## config.mk

```make
export PLATFORM = ihp-sg13g2
export DESIGN_NAME = ts_cc_monitor
export DESIGN_NICKNAME = d
export VERILOG_FILES = /design/src/rtl/ts_pkg.sv /design/src/rtl/ts_sync_fsm.sv /design/src/rtl/ts_cc_monitor.sv
export SDC_FILE = /design/constraint.sdc
export NUM_CORES = 1
export LEC_CHECK = 0
export ABC_AREA = 1
export BUFFER_PORTS_ARGS = -buffer_cell sg13g2_buf_4
export CAP_MARGIN = 20
export CELL_PAD_IN_SITES_DETAIL_PLACEMENT = 0
export CELL_PAD_IN_SITES_GLOBAL_PLACEMENT = 2
export CORE_ASPECT_RATIO = 0.5
export CORE_MARGIN = 24
export CORE_UTILIZATION = 43
export CTS_BUF_LIST = sg13g2_buf_8
export CTS_CLUSTER_SIZE = 4
export DETAILED_ROUTE_END_ITERATION = 10
export PLACE_DENSITY = 0.95
export RECOVER_POWER = 50
export SKIP_CTS_REPAIR_TIMING = 1
export SLEW_MARGIN = 40
export SYNTH_ARGS = -nofsm -noshare
export SYNTH_HDL_FRONTEND = slang
export SYNTH_SLANG_ARGS = --single-unit
```

## constraint.sdc

```tcl
create_clock -name rclk -period 6.55 [get_ports rclk]
set_input_delay 1.31 -clock rclk [delete_from_list [all_inputs] [get_ports rclk]]
set_output_delay 1.31 -clock rclk [all_outputs]
set_load 0.01 [all_outputs]
```

## src/rtl/ts_pkg.sv

```systemverilog
// rtl/ts_pkg.sv - shared TS constants, AFC encodings and PID-table entry type
package ts_pkg;

  localparam logic [7:0]  TS_SYNC_BYTE = 8'h47;
  localparam int          TS_PKT_LEN   = 188;
  localparam logic [12:0] TS_NULL_PID  = 13'h1FFF;

  typedef enum logic [1:0] {
    AFC_RSVD    = 2'b00,
    AFC_PAYLOAD = 2'b01,
    AFC_ADAPT   = 2'b10,
    AFC_BOTH    = 2'b11
  } afc_t;

  typedef enum logic [1:0] {
    ST_HUNT   = 2'b00,
    ST_VERIFY = 2'b01,
    ST_LOCKED = 2'b10
  } sync_state_t;

  typedef struct packed {
    logic        valid;
    logic [12:0] pid;
    logic [3:0]  last_cc;
    logic        dup;
  } pid_entry_t;

  function automatic logic afc_has_payload(input logic [1:0] afc);
    return (afc_t'(afc) == AFC_PAYLOAD) || (afc_t'(afc) == AFC_BOTH);
  endfunction

endpackage

```

## src/rtl/ts_sync_fsm.sv

```systemverilog
// rtl/ts_sync_fsm.sv - 188-byte packet alignment: HUNT/VERIFY/LOCKED with flywheel
module ts_sync_fsm
  import ts_pkg::*;
#(
  parameter int PKT_LEN    = TS_PKT_LEN,
  parameter int LOCK_CNT   = 3,
  parameter int UNLOCK_CNT = 3,
  parameter int IDX_W      = $clog2(PKT_LEN)
) (
  input  logic             rclk,
  input  logic             reset_n,
  input  logic [7:0]       din,
  input  logic             din_valid,
  output logic             locked,
  output logic [IDX_W-1:0] idx,
  output logic             fwd,
  output logic             sop,
  output logic             lock_lost
);

  localparam int CNT_W = 4;

  sync_state_t      state;
  logic [CNT_W-1:0] hits;
  logic [CNT_W-1:0] misses;
  logic             is_sync;
  logic             at_sop;
  logic             lock_now;
  logic             drop_now;
  logic [IDX_W-1:0] idx_inc;

  always_comb begin
    is_sync  = (din == TS_SYNC_BYTE);
    at_sop   = din_valid && (idx == '0);
    idx_inc  = (idx == IDX_W'(PKT_LEN - 1)) ? '0 : idx + 1'b1;
    lock_now = (state == ST_VERIFY) && at_sop && is_sync && (hits == CNT_W'(LOCK_CNT - 1));
    drop_now = (state == ST_LOCKED) && at_sop && !is_sync && (misses == CNT_W'(UNLOCK_CNT - 1));
    // The byte that completes lock is forwarded; the byte that drops lock is not.
    fwd       = din_valid && ((locked && !drop_now) || lock_now);
    sop       = fwd && (idx == '0);
    lock_lost = drop_now;
  end

  always_ff @(posedge rclk) begin
    if (!reset_n) begin
      state  <= ST_HUNT;
      idx    <= '0;
      hits   <= '0;
      misses <= '0;
      locked <= 1'b0;
    end else if (din_valid) begin
      case (state)
        ST_HUNT: begin
          if (is_sync) begin
            state <= ST_VERIFY;
            idx   <= IDX_W'(1);
            hits  <= CNT_W'(1);
          end
        end
        ST_VERIFY: begin
          idx <= idx_inc;
          if (idx == '0) begin
            if (!is_sync) begin
              state <= ST_HUNT;
              idx   <= '0;
              hits  <= '0;
            end else if (lock_now) begin
              state  <= ST_LOCKED;
              locked <= 1'b1;
              misses <= '0;
            end else begin
              hits <= hits + 1'b1;
            end
          end
        end
        ST_LOCKED: begin
          idx <= idx_inc;
          if (idx == '0) begin
            if (is_sync) begin
              misses <= '0;
            end else if (drop_now) begin
              state  <= ST_HUNT;
              locked <= 1'b0;
              idx    <= '0;
              misses <= '0;
              hits   <= '0;
            end else begin
              misses <= misses + 1'b1;
            end
          end
        end
        default: begin
          state  <= ST_HUNT;
          locked <= 1'b0;
          idx    <= '0;
        end
      endcase
    end
  end

endmodule

```

## src/rtl/ts_cc_monitor.sv

```systemverilog
// rtl/ts_cc_monitor.sv - per-channel TS sync lock, aligned forwarding and per-PID CC monitor
module ts_cc_monitor
  import ts_pkg::*;
#(
  parameter int PKT_LEN    = TS_PKT_LEN,
  parameter int LOCK_CNT   = 3,
  parameter int UNLOCK_CNT = 3,
  parameter int NUM_PIDS   = 8
) (
  input  logic        rclk,
  input  logic        reset_n,
  input  logic [7:0]  din,
  input  logic        din_valid,
  input  logic        clr_stats,
  output logic [7:0]  dout,
  output logic        dout_valid,
  output logic        dout_sop,
  output logic        sync_locked,
  output logic        cc_err,
  output logic [12:0] cc_err_pid,
  output logic [15:0] lost_pkts,
  output logic [31:0] pkt_cnt,
  output logic [7:0]  sync_loss_cnt,
  output logic        table_full
);

  localparam int IDX_W = $clog2(PKT_LEN);
  localparam int TBL_W = (NUM_PIDS > 1) ? $clog2(NUM_PIDS) : 1;

  logic             locked;
  logic [IDX_W-1:0] idx;
  logic             fwd;
  logic             sop;
  logic             lock_lost;

  ts_sync_fsm #(
    .PKT_LEN    (PKT_LEN),
    .LOCK_CNT   (LOCK_CNT),
    .UNLOCK_CNT (UNLOCK_CNT),
    .IDX_W      (IDX_W)
  ) u_sync (
    .rclk      (rclk),
    .reset_n   (reset_n),
    .din       (din),
    .din_valid (din_valid),
    .locked    (locked),
    .idx       (idx),
    .fwd       (fwd),
    .sop       (sop),
    .lock_lost (lock_lost)
  );

  pid_entry_t       tbl [NUM_PIDS];
  logic             hdr_tei;
  logic [12:0]      hdr_pid;

  logic             hdr_byte;
  logic             chk;
  logic [3:0]       cc_in;
  logic [1:0]       afc_in;
  logic             hit;
  logic [TBL_W-1:0] hit_idx;
  logic             free;
  logic [TBL_W-1:0] free_idx;
  logic [3:0]       hit_cc;
  logic             hit_dup;
  logic             err;
  logic             add_lost;
  logic             new_dup;
  logic [3:0]       gap;
  logic [16:0]      lost_sum;
  logic [15:0]      lost_sat;

  always_comb begin
    hdr_byte = locked && din_valid;
    cc_in    = din[3:0];
    afc_in   = din[5:4];
    chk      = hdr_byte && (idx == IDX_W'(3)) && !hdr_tei && (hdr_pid != TS_NULL_PID);

    // Descending scan so the lowest matching/free slot wins.
    hit      = 1'b0;
    hit_idx  = '0;
    free     = 1'b0;
    free_idx = '0;
    for (int i = NUM_PIDS - 1; i >= 0; i--) begin
      if (tbl[i].valid && (tbl[i].pid == hdr_pid)) begin
        hit     = 1'b1;
        hit_idx = TBL_W'(i);
      end
      if (!tbl[i].valid) begin
        free     = 1'b1;
        free_idx = TBL_W'(i);
      end
    end

    hit_cc   = tbl[hit_idx].last_cc;
    hit_dup  = tbl[hit_idx].dup;
    gap      = cc_in - hit_cc - 4'd1;
    err      = 1'b0;
    add_lost = 1'b0;
    new_dup  = hit_dup;
    if (!afc_has_payload(afc_in)) begin
      err = (cc_in != hit_cc);
    end else if (cc_in == hit_cc + 4'd1) begin
      new_dup = 1'b0;
    end else if (cc_in == hit_cc) begin
      if (!hit_dup) new_dup = 1'b1;
      else          err     = 1'b1;
    end else begin
      err      = 1'b1;
      add_lost = 1'b1;
    end

    lost_sum = {1'b0, lost_pkts} + {13'd0, gap};
    lost_sat = lost_sum[16] ? 16'hFFFF : lost_sum[15:0];
  end

  always_ff @(posedge rclk) begin
    if (!reset_n) begin
      dout          <= '0;
      dout_valid    <= 1'b0;
      dout_sop      <= 1'b0;
      cc_err        <= 1'b0;
      cc_err_pid    <= '0;
      lost_pkts     <= '0;
      pkt_cnt       <= '0;
      sync_loss_cnt <= '0;
      table_full    <= 1'b0;
      hdr_tei       <= 1'b0;
      hdr_pid       <= '0;
      for (int i = 0; i < NUM_PIDS; i++) tbl[i] <= '0;
    end else begin
      dout_valid <= fwd;
      dout_sop   <= sop;
      if (fwd) dout <= din;

      cc_err <= chk && hit && err;
      if (chk && hit && err) cc_err_pid <= hdr_pid;

      if (hdr_byte && (idx == IDX_W'(1))) begin
        hdr_tei       <= din[7];
        hdr_pid[12:8] <= din[4:0];
      end
      if (hdr_byte && (idx == IDX_W'(2))) hdr_pid[7:0] <= din;

      if (clr_stats) begin
        lost_pkts     <= '0;
        pkt_cnt       <= '0;
        sync_loss_cnt <= '0;
        table_full    <= 1'b0;
        for (int i = 0; i < NUM_PIDS; i++) tbl[i] <= '0;
      end else begin
        if (sop) pkt_cnt <= pkt_cnt + 32'd1;
        if (lock_lost) begin
          if (sync_loss_cnt != 8'hFF) sync_loss_cnt <= sync_loss_cnt + 8'd1;
          for (int i = 0; i < NUM_PIDS; i++) tbl[i] <= '0;
        end
        if (chk && hit) begin
          tbl[hit_idx].last_cc <= cc_in;
          tbl[hit_idx].dup     <= new_dup;
          if (add_lost) lost_pkts <= lost_sat;
        end else if (chk && free) begin
          tbl[free_idx] <= '{valid: 1'b1, pid: hdr_pid, last_cc: cc_in, dup: 1'b0};
        end else if (chk) begin
          table_full <= 1'b1;
        end
      end
    end
  end

  assign sync_locked = locked;

endmodule

```

## ihp-sg13g2_excerpts/config.mk

```make
# From ihp-sg13g2/config.mk (excerpt)
# The design's config.mk overrides what is set with ?=.
export DONT_USE_CELLS += \
sg13g2_lgcp_1 \
sg13g2_sighold \
sg13g2_slgcp_1 \
sg13g2_dfrbp_2
export CORE_MARGIN ?= 17.5
export PLACE_DENSITY ?= 0.65
export MIN_ROUTING_LAYER    ?= Metal2
export MAX_ROUTING_LAYER    ?= Metal5
```

## ihp-sg13g2_excerpts/tech.lef

```lef
# From ihp-sg13g2/lef/sg13g2_tech.lef (excerpt)
LAYER Metal2
  TYPE ROUTING ;
  DIRECTION VERTICAL ;
  PITCH 0.48 ;
  WIDTH 0.20 ;
END Metal2
LAYER Metal3
  TYPE ROUTING ;
  DIRECTION HORIZONTAL ;
  PITCH 0.42 ;
  WIDTH 0.20 ;
END Metal3
LAYER Metal4
  TYPE ROUTING ;
  DIRECTION VERTICAL ;
  PITCH 0.48 ;
  WIDTH 0.20 ;
END Metal4
LAYER Metal5
  TYPE ROUTING ;
  DIRECTION HORIZONTAL ;
  PITCH 0.42 ;
  WIDTH 0.20 ;
END Metal5
# From ihp-sg13g2/lef/sg13g2_stdcell.lef (excerpt)
SITE CoreSite
  CLASS CORE ;
  SIZE 0.48 BY 3.78 ;
END CoreSite
```

## ihp-sg13g2_excerpts/setRC.tcl

```tcl
# From ihp-sg13g2/setRC.tcl (excerpt)
# Resistance in kohm and capacitance in pF, per um of wire. Final timing uses extracted values instead.
set_layer_rc -layer Metal2 -resistance 2.53519E-03 -capacitance 1.69121E-04
set_layer_rc -layer Metal3 -resistance 1.54329E-03 -capacitance 1.82832E-04
set_layer_rc -layer Metal4 -resistance 6.31424E-04 -capacitance 1.66454E-04
set_layer_rc -layer Metal5 -resistance 6.84051E-04 -capacitance 8.57431E-05
set_wire_rc -signal -resistance 2.07259E-03 -capacitance 1.73072E-04
set_wire_rc -clock -resistance 2.48603E-03 -capacitance 1.44812E-04
```

## ihp-sg13g2_excerpts/cells.lib

```liberty
/* An excerpt, not the whole library; the values are those that the flow read. Cells: for some kinds
   of gate, the type with the most instances after synthesis of run 1. It also covers part of the
   worst setup path after synthesis of run 1. Delay tables are given for some arcs of that path, cut
   to the rows and columns near its slews and loads. Of an arc's conditions, only those that set its
   delay on the path are kept. Other cells, attributes and tables are omitted. */
/* ihp-sg13g2/lib/sg13g2_stdcell_typ_1p20V_25C.lib */
library (sg13g2_stdcell_typ_1p20V_25C) {
  delay_model : table_lookup;
  capacitive_load_unit (1,pf);
  leakage_power_unit : "1pW";
  time_unit : "1ns";
  voltage_unit : "1V";
  nom_temperature : 25;
  nom_voltage : 1.2;
  operating_conditions (sg13g2_stdcell_typ_1p20V_25C) {
    process : 1;
    temperature : 25;
    voltage : 1.2;
  }
  lu_table_template (TIMING_DELAY_7x7ds1) {
    variable_1 : input_net_transition;
    variable_2 : total_output_net_capacitance;
  }
  cell (sg13g2_buf_1) {
    area : 7.2576;
    pin (X) {
      direction : "output";
      function : "A";
      timing () {
        related_pin : "A";
        timing_sense : positive_unate;
        timing_type : combinational;
        cell_fall (TIMING_DELAY_7x7ds1) {
          index_1 ("0.0186, 0.0966");
          index_2 ("0.001, 0.0234, 0.039");
          values ( \
            "0.0526983, 0.107891, 0.142774", \
            "0.0854813, 0.142136, 0.177085" \
          );
        }
      }
    }
    pin (A) {
      direction : "input";
      capacitance : 0.00226339;
    }
  }
  cell (sg13g2_dfrbpq_1) {
    area : 48.9888;
    cell_leakage_power : 510.516;
    pin (Q) {
      direction : "output";
      function : "IQ";
    }
    pin (CLK) {
      direction : "input";
      capacitance : 0.00276968;
    }
    pin (D) {
      direction : "input";
      capacitance : 0.00141962;
    }
    pin (RESET_B) {
      direction : "input";
      capacitance : 0.00508666;
    }
    ff (IQ,IQN) {
      clear : "RESET_B'";
      clocked_on : "CLK";
      next_state : "D";
    }
  }
  cell (sg13g2_nand2_1) {
    area : 7.2576;
    cell_leakage_power : 81.2456;
    pin (Y) {
      direction : "output";
      function : "!(A*B)";
    }
    pin (A) {
      direction : "input";
      capacitance : 0.00288593;
    }
    pin (B) {
      direction : "input";
      capacitance : 0.00297812;
    }
  }
  cell (sg13g2_nand2_2) {
    area : 10.8864;
    pin (Y) {
      direction : "output";
      function : "!(A*B)";
      timing () {
        related_pin : "A";
        timing_sense : negative_unate;
        timing_type : combinational;
        cell_fall (TIMING_DELAY_7x7ds1) {
          index_1 ("0.0186, 0.0966");
          index_2 ("0.001, 0.0468");
          values ( \
            "0.027759, 0.128487", \
            "0.0486642, 0.169885" \
          );
        }
      }
    }
    pin (A) {
      direction : "input";
      capacitance : 0.00559162;
    }
    pin (B) {
      direction : "input";
      capacitance : 0.00571313;
    }
  }
  cell (sg13g2_nor2_1) {
    area : 7.2576;
    cell_leakage_power : 82.9235;
    pin (Y) {
      direction : "output";
      function : "!(A+B)";
    }
    pin (A) {
      direction : "input";
      capacitance : 0.00304068;
    }
    pin (B) {
      direction : "input";
      capacitance : 0.00291906;
    }
  }
  cell (sg13g2_nor2_2) {
    area : 10.8864;
    pin (Y) {
      direction : "output";
      function : "!(A+B)";
      timing () {
        related_pin : "B";
        timing_sense : negative_unate;
        timing_type : combinational;
        cell_rise (TIMING_DELAY_7x7ds1) {
          index_1 ("0.0186, 0.0966");
          index_2 ("0.001, 0.0234, 0.039");
          values ( \
            "0.0310609, 0.0993172, 0.144975", \
            "0.0515849, 0.133242, 0.179925" \
          );
        }
      }
    }
    pin (A) {
      direction : "input";
      capacitance : 0.00580332;
    }
    pin (B) {
      direction : "input";
      capacitance : 0.00560432;
    }
  }
  cell (sg13g2_nor2b_2) {
    area : 12.7008;
    pin (Y) {
      direction : "output";
      function : "!(A+!B_N)";
      timing () {
        related_pin : "A";
        timing_sense : negative_unate;
        timing_type : combinational;
        cell_rise (TIMING_DELAY_7x7ds1) {
          index_1 ("0.0186, 0.0966, 0.174");
          index_2 ("0.001, 0.0468, 0.078");
          values ( \
            "0.0307219, 0.166918, 0.257092", \
            "0.0513053, 0.202243, 0.292557", \
            "0.0617032, 0.235822, 0.327424" \
          );
        }
      }
    }
    pin (A) {
      direction : "input";
      capacitance : 0.00567165;
    }
    pin (B_N) {
      direction : "input";
      capacitance : 0.00268047;
    }
  }
  cell (sg13g2_nor3_1) {
    area : 9.072;
    pin (Y) {
      direction : "output";
      function : "!(A+B+C)";
      timing () {
        related_pin : "C";
        timing_sense : negative_unate;
        timing_type : combinational;
        cell_rise (TIMING_DELAY_7x7ds1) {
          index_1 ("0.0186, 0.0966");
          index_2 ("0.001, 0.0234");
          values ( \
            "0.05497, 0.255903", \
            "0.079928, 0.28532" \
          );
        }
      }
    }
    pin (A) {
      direction : "input";
      capacitance : 0.00301098;
    }
    pin (B) {
      direction : "input";
      capacitance : 0.00302226;
    }
    pin (C) {
      direction : "input";
      capacitance : 0.00289876;
    }
  }
  cell (sg13g2_nor3_2) {
    area : 16.3296;
    pin (Y) {
      direction : "output";
      function : "!(A+B+C)";
      timing () {
        related_pin : "B";
        timing_sense : negative_unate;
        timing_type : combinational;
        cell_fall (TIMING_DELAY_7x7ds1) {
          index_1 ("0.0966, 0.174");
          index_2 ("0.001, 0.0468");
          values ( \
            "0.0530125, 0.125909", \
            "0.0680966, 0.161696" \
          );
        }
      }
    }
    pin (A) {
      direction : "input";
      capacitance : 0.00575969;
    }
    pin (B) {
      direction : "input";
      capacitance : 0.0057518;
    }
    pin (C) {
      direction : "input";
      capacitance : 0.00557185;
    }
  }
  cell (sg13g2_o21ai_1) {
    area : 9.072;
    pin (Y) {
      direction : "output";
      function : "!((A1+A2)*B1)";
      timing () {
        related_pin : "B1";
        timing_sense : negative_unate;
        timing_type : combinational;
        when : "(!A1 * A2)";
        cell_rise (TIMING_DELAY_7x7ds1) {
          index_1 ("0.0186, 0.0966");
          index_2 ("0.001, 0.0234");
          values ( \
            "0.0262113, 0.103863", \
            "0.049992, 0.147256" \
          );
        }
      }
    }
    pin (A1) {
      direction : "input";
      capacitance : 0.00337155;
    }
    pin (A2) {
      direction : "input";
      capacitance : 0.0033406;
    }
    pin (B1) {
      direction : "input";
      capacitance : 0.00320963;
    }
  }
}
```

* Word level (Yosys, flattened, before mapping)
Memory sizes are Yosys's and may differ from the RTL's.
Cells that the tools add are included.
Widths: inputs -> output; s select.
** Word-level totals
- Memories kept :: 1
- Flip-flop bits (word level) :: 114
- Bits in writable memories :: 152
** Operators by class
- $add $sub $neg :: 9
- Reductions and logical operators :: 47
- Mux-type cells :: 120
- Eq/ne operators :: 33
- Bitwise operators :: 20
** Memories
- tbl :: depth 8, bits a word 19, read ports 9, clocked after memory_dff 0, write ports 8, line ts_cc_monitor.sv:53 : pid_entry_t tbl [NUM_PIDS];
** Operators by type and width (number)
- $mux 19 :: 18
- $eq 13x13->1 :: 8
- $mux 8 :: 7
- $mux 3 :: 18
- $mux 4 :: 13
- $mux 1 :: 49
- $reduce_or 19->1 :: 2
- $add 32x1->32 const B :: 1
- $logic_and 1x1->1 :: 27
- $pmux 8 s3 :: 1
- $mux 2 :: 9
- $add 16x4->17 :: 1
- $add 8x1->8 const B :: 2
- $eq 8x2->1 const B :: 2
- $mux 16 :: 1
- $or 1x1->1 :: 16
- $reduce_and 8->1 :: 2
- $ne 13x13->1 const B :: 1
- $add 4x1->4 const B :: 3
- $pmux 4 s3 :: 1
- $eq 4x2->1 const B :: 2
- $eq 4x4->1 :: 2
- $eq 8x1->1 const B :: 1
- $eq 8x7->1 const B :: 1
- other kinds (25) :: 41

* Longest topological paths before layout
Gate-level depths: netlist of run 1.
An unclocked memory read counts as a cell.
- Depth in word-level cells :: 19
- Depth in mapped cells :: 36
- Mapped depth without buffers :: 35

* Cells and area by module
From an unflattened synthesis of run 1, not the netlist that was laid out.
** Unflattened totals
- Cell total of the unflattened synthesis :: 2346
- Area total of the unflattened synthesis :: 30164.4 um2
** Modules (own cells, without submodules)
- ts_cc_monitor :: times used 1, area an instance 27791.2 um2, cells each 2153
- ts_sync_fsm :: times used 1, area an instance 2373.2 um2, cells each 193

* Least setup slack after synthesis of run 1
Ideal clock, no wire load.
- Kind :: input to register
- From :: input din[4]
- To :: register pkt_cnt[23]
- Arrival time :: 3745 ps
- Buffers on the path :: 4
- Library setup time :: 126 ps
- Path slack :: 2679 ps
- Stages :: 30
- Cell sequence :: buf_4 > nor4_1 > nand2_1 > nor3_1 > nand3_1 > buf_1 > nand2b_2 > o21ai_1 > buf_8 > nand2_2 > nor3_2 > nand3_1 > nor2_2 > nand3_1 > nor2b_2 > nand3_1 > nor2b_2 > and3_1 > buf_2 > nand2_2 > nor2_2 > nand2_2 > nor2b_2 > nand2_2 > nor2b_2 > nand2_2 > nor2_2 > nand2_2 > nor3_1 > nor3_2
** On the way
- Longest elaborated chain between the ends :: 9
- Elaborated cells on any way between the ends :: 11
** RTL lines
- start, declared :: line ts_cc_monitor.sv:12 : input logic [7:0] din,
- $eq 8x7->1 (*) :: line ts_sync_fsm.sv:33 : is_sync = (din == TS_SYNC_BYTE);
- $logic_not 1->1 :: line ts_sync_fsm.sv:37 : drop_now = (state == ST_LOCKED) && at_sop && !is_sync && (misses == CNT_W'(UNLOCK_CNT - 1));
- $logic_and 1x1->1 (2 in series) :: line ts_sync_fsm.sv:37
- $logic_not 1->1 :: line ts_sync_fsm.sv:39 : fwd = din_valid && ((locked && !drop_now) || lock_now);
- $logic_and 1x1->1 :: line ts_sync_fsm.sv:39
- $logic_or 1x1->1 (*) :: line ts_sync_fsm.sv:39
- $logic_and 1x1->1 (*) :: line ts_sync_fsm.sv:39
- $logic_and 1x1->1 (*) :: line ts_sync_fsm.sv:40 : sop = fwd && (idx == '0);
- end signal, assigned :: line ts_cc_monitor.sv:153 : if (sop) pkt_cnt <= pkt_cnt + 32'd1;
- end, declared :: line ts_cc_monitor.sv:22 : output logic [31:0] pkt_cnt,
Mark *: on every way between the ends. The rest lies on a longest branch, timed or not.
A chain may end at the register's enable or synchronous reset.

* Worst setup path in the final report of run 1
- From :: input din[6]
- To :: register pkt_cnt[20]
Same word-level chain as after synthesis.

* Use of the excerpt's cells after synthesis of run 1
** Instances and area
- nand2_1 :: number 495, area 3592.5 um2
- nor2_1 :: number 301, area 2184.5 um2
- dfrbpq_1 :: number 266, area 13031.0 um2
- o21ai_1 :: number 245, area 2222.6 um2
- buf_1 :: number 100, area 725.8 um2
- nor3_1 :: number 73, area 662.3 um2
- nand2_2 :: number 13, area 141.5 um2
- nor2_2 :: number 11, area 119.8 um2
- nor2b_2 :: number 6, area 76.2 um2
- nor3_2 :: number 5, area 81.6 um2
- other types (29) :: number 767, area 7268.4 um2
- total :: number 2282, area 30106.3 um2

* Cell delays on the worst setup path before layout of run 1
Ideal clock, no wire load.
** Launch
- Kind :: input to register
- Input arrival :: 1.3100 ns
** Arc by arc
- buf_4 :: pins A to X, transitions fall to fall, slew at the input 0.0000 ns, load 0.0234 pF, arc delay 0.0690 ns
- nor4_1 :: pins A to Y, transitions fall to rise, slew at the input 0.0321 ns, load 0.0029 pF, arc delay 0.1432 ns
- nand2_1 :: pins A to Y, transitions rise to fall, slew at the input 0.1136 ns, load 0.0028 pF, arc delay 0.0653 ns
- nor3_1 :: pins C to Y, transitions fall to rise, slew at the input 0.0462 ns, load 0.0062 pF, arc delay 0.1110 ns
- nand3_1 :: pins A to Y, transitions rise to fall, slew at the input 0.1196 ns, load 0.0022 pF, arc delay 0.0827 ns
- buf_1 :: pins A to X, transitions fall to fall, slew at the input 0.0614 ns, load 0.0107 pF, arc delay 0.0950 ns
- nand2b_2 :: pins A_N to Y, transitions fall to fall, slew at the input 0.0438 ns, load 0.0090 pF, arc delay 0.1147 ns
- o21ai_1 :: pins B1 to Y, transitions fall to rise, slew at the input 0.0477 ns, load 0.0087 pF, arc delay 0.0643 ns
- buf_8 :: pins A to X, transitions rise to rise, slew at the input 0.1234 ns, load 0.0357 pF, arc delay 0.1161 ns
- nand2_2 :: pins A to Y, transitions rise to fall, slew at the input 0.0356 ns, load 0.0164 pF, arc delay 0.0678 ns
- nor3_2 :: pins C to Y, transitions fall to rise, slew at the input 0.0654 ns, load 0.0089 pF, arc delay 0.0967 ns
- nand3_1 :: pins A to Y, transitions rise to fall, slew at the input 0.0980 ns, load 0.0055 pF, arc delay 0.0992 ns
- (+6 left out)
- buf_2 :: pins A to X, transitions rise to rise, slew at the input 0.0319 ns, load 0.0117 pF, arc delay 0.0788 ns
- nand2_2 :: pins A to Y, transitions rise to fall, slew at the input 0.0362 ns, load 0.0055 pF, arc delay 0.0427 ns
- nor2_2 :: pins B to Y, transitions fall to rise, slew at the input 0.0384 ns, load 0.0117 pF, arc delay 0.0705 ns
- nand2_2 :: pins A to Y, transitions rise to fall, slew at the input 0.0686 ns, load 0.0055 pF, arc delay 0.0524 ns
- nor2b_2 :: pins A to Y, transitions fall to rise, slew at the input 0.0386 ns, load 0.0117 pF, arc delay 0.0687 ns
- nand2_2 :: pins A to Y, transitions rise to fall, slew at the input 0.0687 ns, load 0.0055 pF, arc delay 0.0524 ns
- nor2b_2 :: pins A to Y, transitions fall to rise, slew at the input 0.0382 ns, load 0.0117 pF, arc delay 0.0686 ns
- nand2_2 :: pins A to Y, transitions rise to fall, slew at the input 0.0687 ns, load 0.0055 pF, arc delay 0.0523 ns
- nor2_2 :: pins B to Y, transitions fall to rise, slew at the input 0.0384 ns, load 0.0117 pF, arc delay 0.0705 ns
- nand2_2 :: pins A to Y, transitions rise to fall, slew at the input 0.0686 ns, load 0.0111 pF, arc delay 0.0662 ns
- nor3_1 :: pins C to Y, transitions fall to rise, slew at the input 0.0532 ns, load 0.0058 pF, arc delay 0.1091 ns
- nor3_2 :: pins B to Y, transitions rise to fall, slew at the input 0.1150 ns, load 0.0014 pF, arc delay 0.0573 ns
** At the end point
- Arrival time :: 3.7448 ns
- Data required time :: 6.4241 ns
- Path slack :: 2.6792 ns

==> impl_metrics.py, run 1 <==
metrics = {
    "floorplan": {
        "core_area_um2": 67800,
        "dieArea_um2": 99300,
        "num_rows": 48,
        "die_h_um": 235,
        "io_pins": 94,
        "die_w_um": 422,
        "start_util": 0.444,
        "nWellTaps": 0,
    },
    "worst_setup_path": {
        "max_stage_delay_ns": 0.33,
        "cp-start-kind": "primary input",
        "critPathCaptureType": "flop",
        "path_class": "primary input to flop",
        "crit_top_cell": "nand2_1",
        "timing.rr.end": "lost_pkts[5]",
        "cp_num_buf_inv": 2,
        "r2r_setup_slack_ns": 2.26,
        "reg2reg_depth": 29,
        "cp-startpoint": "din[6]",
        "cp_slowest_cell": "o21ai_1",
        "cp.required_ns": 6.76,
        "arrival_ns": 4.55,
        "r2r-start": "hdr_pid[3]",
        "critical_path_depth": 25,
        "cp_top_family": "simple AND/OR/NAND/NOR gates",
        "cp_max_fo": 7,
        "crit_end": "pkt_cnt[20]",
    },
    "timing": {
        "finalSetupViolCount": 0,
        "final-hold-violation-count": 0,
        "timing.final.crit_period_ns": 4.34,
        "max_slew_margin": 0.725,
        "finalCritPeriodShare": 0.662,
        "fmax_mhz": 231,
        "holdWs_ns": 0.286,
        "finalWorstSetupSlack_ns": 2.21,
        "slew_violations": 0,
        "rsz0062_at_grt": "no",
        "clock_skew_ns": 0.0257,
        "finalSetupTns_ns": 0,
        "drv_fanout": 1,
        "tightest_slew_ns": 0.690,
    },
    "drt": {
        "viasPerCell": 5.81,
        "routed_wl_um": 74500,
        "wl_metal2_um": 35500,
        "ant_nets": 0,
        "num_vias": 15500,
        "first_iter_violations": 935,
        "wl_per_cell_um": 27.8,
        "firstDrtPassIters": 5,
        "wl_metal4_um": 2740,
        "route.detailed.drc": 0,
        "wl_metal3_um": 35900,
    },
    "logic_synthesis": {
        "synth_compound_area_frac": 0.118,
        "ys_warn_count": 1,
        "synth_top_area_cell": "dfrbpq_1",
        "synth_mux_area_frac": 0.000603,
        "synth-simple-area-share": 0.318,
        "synth_top_area_frac": 0.433,
        "avgSynthCellArea_um2": 13.2,
        "ys_seq_elements": 266,
        "synth_area_leaders": "dfrbpq_1, nand2_1, o21ai_1",
        "syn_inst": 2282,
        "ys_seq_area_frac": 0.433,
        "syn_area_um2": 30100,
        "synth_comb_area_leader": "simple AND/OR/NAND/NOR gates",
        "synth-xor-area-share": 0.0275,
        "ys_types": 39,
    },
    "clocking": {
        "cts_root_buffer": "buf_8",
        "path_clk_slew_ns": 0.02,
        "cts_tree": "done",
        "htree_levels": 4,
        "clk_path_buf_depth": 3,
        "clock_sinks": 266,
        "insertion_delay_ns": 0.36,
        "cts_made_buffers": 84,
    },
    "power_and_ir_drop": {
        "power.density_nw_per_um2": 115,
        "fin_total_pwr_mw": 3.94,
        "p_comb_frac": 0.020,
        "p_sw_mw": 0.632,
        "netSwitchingFraction": 0.161,
        "seqPwrFrac": 0.561,
        "p_leak_nw": 2210,
        "intPower_mw": 3.30,
        "ir_worst_vdd_mv": 2.44,
        "clkPwrFrac": 0.419,
    },
    "placement": {
        "dp_hpwl_um": 56700,
        "gp_congestion": 0.491,
        "portBuffers": 93,
        "post-place-ws_ns": 2.19,
    },
    "global_routing": {
        "grtUsageTotal": 0.0962,
        "antenna_found_initial": 0,
        "grt_max_degree": 17,
        "grt_pass1_vias": 15500,
        "grt_pass1_wl_um": 110000,
        "grt_overflow": 0,
    },
    "final_layout": {
        "final_layout_size_suffix_gt1_frac": 0.0575,
        "diodes": 0,
        "areaGrowthSynthToFinish_pct": 13.6,
        "nets": 2676,
        "nFillCells": 4207,
    },
    "outcome": {
        "outcome": "finished with violations",
        "violations": "max-fanout violations",
    },
    "hold_path": {
        "holdPathStages": 2,
        "hold_class": "flop to flop",
    },
    "run": {
        "maxCapViolations": 0,
    },
}
[Yosys cell counts]
cell	instances
nor3_1	73
buf_1	100
nor2b_1	56
buf_4	13
inv_4	9
buf_8	29
nor3_2	5
nand3b_1	7
a22oi_1	2
nand2_1	495
inv_8	2
nand2b_2	1
nand3_1	94
a221oi_1	8
inv_2	4
nor2_1	301
nor4_2	2
nand2_2	13
nor2b_2	6
and4_1	2
nand4_1	35
nor4_1	31
a21oi_2	1
a21oi_1	120
xnor2_1	32
o21ai_1	245
buf_2	13
and2_1	4
xor2_1	25
a21o_1	6
or2_1	1
and3_1	8
tiehi	1
nand2b_1	33
and3_2	1
nor2_2	11
inv_1	226
dfrbpq_1	266
mux2_1	1
[area by class of cell]
cell class,instances,area [um^2],share of cell area
Tie cell,266,1930,0.0564
Inverter,241,1390,0.0407
Clock buffer,97,2290,0.0669
Multi-Input combinational cell,1619,13900,0.407
Clock inverter,1,7.26,0.000212
Timing Repair Buffer,186,1630,0.0477
Sequential cell,266,13000,0.381
[flip-flops by register name, summed over array words and instances (netlist names)]
name and cells:
sync_loss_cnt 8, pkt_cnt 32, cc_err_pid 13, u_sync.misses 4, dout_sop 1, cc_err 1
hdr_tei 1, lost_pkts 16, dout 8, table_full 1, u_sync.hits 4, dout_valid 1
u_sync.idx 8, u_sync.state 2, u_sync.locked 1, hdr_pid 13, tbl 152
[logic make-up (layout without fill, tap and decap cells)]
family	Yosys count	in the layout
XOR/XNOR	57	57
other	1	266
buffers and inverters	396	525
flip-flops	266	266
AND/OR/NAND/NOR	1179	1179
AO/OA/AOI/OAI	382	382
multiplexers	1	1
[per-layer routing]
layer,track usage,vias to the layer above,share of wire
Metal1,-,8031,-
Metal2,0.218,7101,0.48
Metal3,0.170,392,0.48
Metal4,0.000385,21,0.037
Metal5,0.000649,-,0.0039
[worst min path at each step]
stage / from / end / slack (ns)
after global placement: tbl[2][4] / tbl[2][4] / 0.28
after CTS: tbl[1][14] / tbl[1][14] / 0.29
after floorplan: tbl[0][2] / tbl[0][2] / 0.27
final: cc_err_pid[9] / cc_err_pid[9] / 0.29
after detailed placement: tbl[1][14] / tbl[1][14] / 0.28
after global routing: tbl[4][2] / tbl[4][2] / 0.30
[metrics by stage]
| stage | area (um^2) | cells | utilization |
|---|---|---|---|
| 2_1_floorplan | 32000 | 2547 | - |
| 3_3_place_gp | 32300 | 2578 | 0.477 |
| 3_5_place_dp | 32300 | 2578 | 0.477 |
| 4_1_cts | 34600 | 2676 | 0.510 |
| 5_1_grt | 34200 | 2676 | 0.504 |
| 6_report | 34200 | 2676 | 0.504 |
[power by group through the flow]
stage	combinational [mW]	sequential [mW]	clock (mW)
2_1_floorplan	0.0591	2.22	0
3_3_place_gp	0.0772	2.23	0
3_5_place_dp	0.0768	2.23	0
4_1_cts	0.0771	2.21	1.66
5_1_grt	0.0898	2.21	1.74
6_report	0.0791	2.21	1.65
[layout by cell type (no fill, tap or decap), types with 2 or more instances in the layout]
cell type	instances
a21o_1	6
a21oi_1	120
a221oi_1	8
a22oi_1	2
and2_1	4
and3_1	8
and4_1	2
buf_1	147
buf_4	8
buf_8	97
dfrbpq_1	266
dlygate4sd2_1	31
inv_1	226
inv_2	5
inv_4	9
inv_8	2
nand2_1	497
nand2_2	11
nand2b_1	33
nand3_1	94
nand3b_1	7
nand4_1	35
nor2_1	303
nor2_2	9
nor2b_1	57
nor2b_2	5
nor3_1	74
nor3_2	4
nor4_1	32
o21ai_1	245
tiehi	266
xnor2_1	32
xor2_1	25
[worst register-to-register path: cells and delay by family, from the launching register on]
kind	cells	stage delay (ns)
AOI/OAI and AO/OA	4	0.50
buffers and inverters	7	1.23
DFF	1	0.36
and+or+nand+nor	18	2.10
Power figures use the tool's default switching activity.
==> run 2: changes to the inputs <==
CORE_UTILIZATION = 40   (was 43)
clock period = 4 ns   (was 6.55 ns; I/O delays follow)
==> run 2 against run 1 <==
The run still ends with max-fanout violations unresolved. Hold slack is essentially flat. Via count grew 1.8%. Register-to-register slack worse by 1.9 ns. Power increased by 64%. Sequential share of layout area is 0.29 points lower. Setup slack lost 1.8 ns. Critical path depth grew 2. First-iteration DRC count is 5.5% higher. Utilization down 3.4 points. Clock skew fell by 0.0058 ns. Critical endpoint is now lost_pkts[11]. Largest cell class unchanged.
==> impl_metrics.py, run 2 (same netlist as run 1, synthesis figures left out) <==
metrics = {
    "outcome": {
        "outcome": "finished with violations",
        "violations": "max-fanout violations",
    },
    "floorplan": {
        "io_pins": 94,
        "die_h_um": 242,
        "core_area_um2": 73300,
        "dieArea_um2": 106000,
        "num_rows": 50,
        "die_w_um": 436,
        "nWellTaps": 0,
        "start_util": 0.411,
    },
    "worst_setup_path": {
        "cp_slowest_cell": "dfrbpq_1",
        "cp_num_buf_inv": 2,
        "critPathCaptureType": "flop",
        "crit_top_cell": "nor2_1",
        "cp-start-kind": "flop",
        "cp_max_fo": 8,
        "cp_top_family": "simple AND/OR/NAND/NOR gates",
        "path_class": "flop to flop",
        "arrival_ns": 3.85,
        "max_stage_delay_ns": 0.33,
        "cp.required_ns": 4.22,
    },
    "global_routing": {
        "grtUsageTotal": 0.0936,
        "antenna_found_initial": 0,
        "grt_max_degree": 17,
        "grt_pass1_wl_um": 113000,
        "grt_pass1_vias": 15800,
        "grt_overflow": 0,
    },
    "timing": {
        "rsz0062_at_grt": "no",
        "drv_fanout": 1,
        "finalCritPeriodShare": 0.909,
        "finalSetupViolCount": 0,
        "fmax_mhz": 275,
        "finalSetupTns_ns": 0,
        "max_slew_margin": 0.772,
        "finalWorstSetupSlack_ns": 0.364,
        "timing.final.crit_period_ns": 3.64,
        "slew_violations": 0,
        "clock_skew_ns": 0.0198,
        "tightest_slew_ns": 0.572,
        "final-hold-violation-count": 0,
    },
    "power_and_ir_drop": {
        "fin_total_pwr_mw": 6.44,
        "ir_worst_vdd_mv": 2.92,
        "power.density_nw_per_um2": 187,
        "p_leak_nw": 2540,
    },
    "placement": {
        "dpl_cell_area_um2": 32700,
        "post-place-ws_ns": 0.294,
        "dp_hpwl_um": 60800,
        "gp_congestion": 0.549,
        "portBuffers": 93,
    },
    "drt": {
        "viasPerCell": 5.84,
        "num_vias": 15800,
        "routed_wl_um": 77200,
        "first_iter_violations": 986,
        "ant_nets": 0,
        "wl_metal3_um": 36300,
        "firstDrtPassIters": 5,
        "route.detailed.drc": 0,
        "wl_metal4_um": 2870,
        "wl_metal2_um": 37500,
        "wl_per_cell_um": 28.5,
    },
    "final_layout": {
        "final_common_cell": "nand2_1",
        "stdcell_area_um2": 34500,
        "layout_common_cells": "nand2_1, nor2_1, tiehi",
        "largest_reg_flops": 152,
        "final_layout_size_suffix_gt1_frac": 0.0671,
        "largest_register": "tbl",
        "areaGrowthSynthToFinish_pct": 14.5,
        "reg_top3": "tbl (152), pkt_cnt (32), lost_pkts (16)",
        "diodes": 0,
        "nFillCells": 4635,
        "nets": 2712,
    },
    "clocking": {
        "cts_tree": "done",
        "cts_root_buffer": "buf_8",
        "path_clk_slew_ns": 0.03,
        "clock_sinks": 266,
        "cts_made_buffers": 84,
        "clk_path_buf_depth": 3,
        "htree_levels": 4,
        "insertion_delay_ns": 0.35,
    },
    "hold_path": {
        "hold_class": "flop to flop",
    },
    "run": {
        "maxCapViolations": 0,
    },
}
## run 2: worst paths after layout
kind             startpoint             end  slack [ns]  depth (start not counted)
min reg2reg  cc_err_pid[11]  cc_err_pid[11]        0.29                          2
min          cc_err_pid[11]  cc_err_pid[11]        0.29                          2
max reg2reg      hdr_pid[1]   lost_pkts[11]        0.36                         27
max              hdr_pid[1]   lost_pkts[11]        0.36                         27
## run 2: cell type report
type,instances,area [um^2],share of cell area
flip-flops and latches,266,13000,0.378
tie cells,266,1930,0.0560
multi-input cells,1619,13900,0.404
inverters,241,1390,0.0404
clock inverters,1,7.26,0.000211
clock buffers,97,2290,0.0664
repair buffers,222,1900,0.0551
## run 2: through the flow
step / utilization / std cells / hold slack, ns
final: 0.470 / 2712 / 0.287
after global routing: 0.470 / 2712 / 0.303
after CTS: 0.477 / 2712 / 0.290
after detailed placement: 0.446 / 2614 / 0.282
after global placement: 0.446 / 2614 / 0.277
after floorplan: - / 2547 / 0.266
## run 2: worst min-delay path, cell delays in order, from the launching register on
cell and delay (ns):
dfrbpq_1 0.17, inv_1 0.03, a21oi_1 0.05
## run 2: routing by layer
| metal | GRT usage | vias to the layer above | share of wire |
|---|---|---|---|
| Metal1 | - | 8092 | - |
| Metal2 | 0.212 | 7286 | 0.49 |
| Metal3 | 0.164 | 412 | 0.47 |
| Metal4 | 0.00200 | 41 | 0.037 |
| Metal5 | 0.00103 | - | 0.0058 |
## run 2: where the power goes
group          total, mW  switching (mW)  internal, mW
clock network       2.70           0.925          1.77
registers           3.62         0.00428          3.61
logic              0.131           0.104        0.0271
total               6.44            1.03          5.41
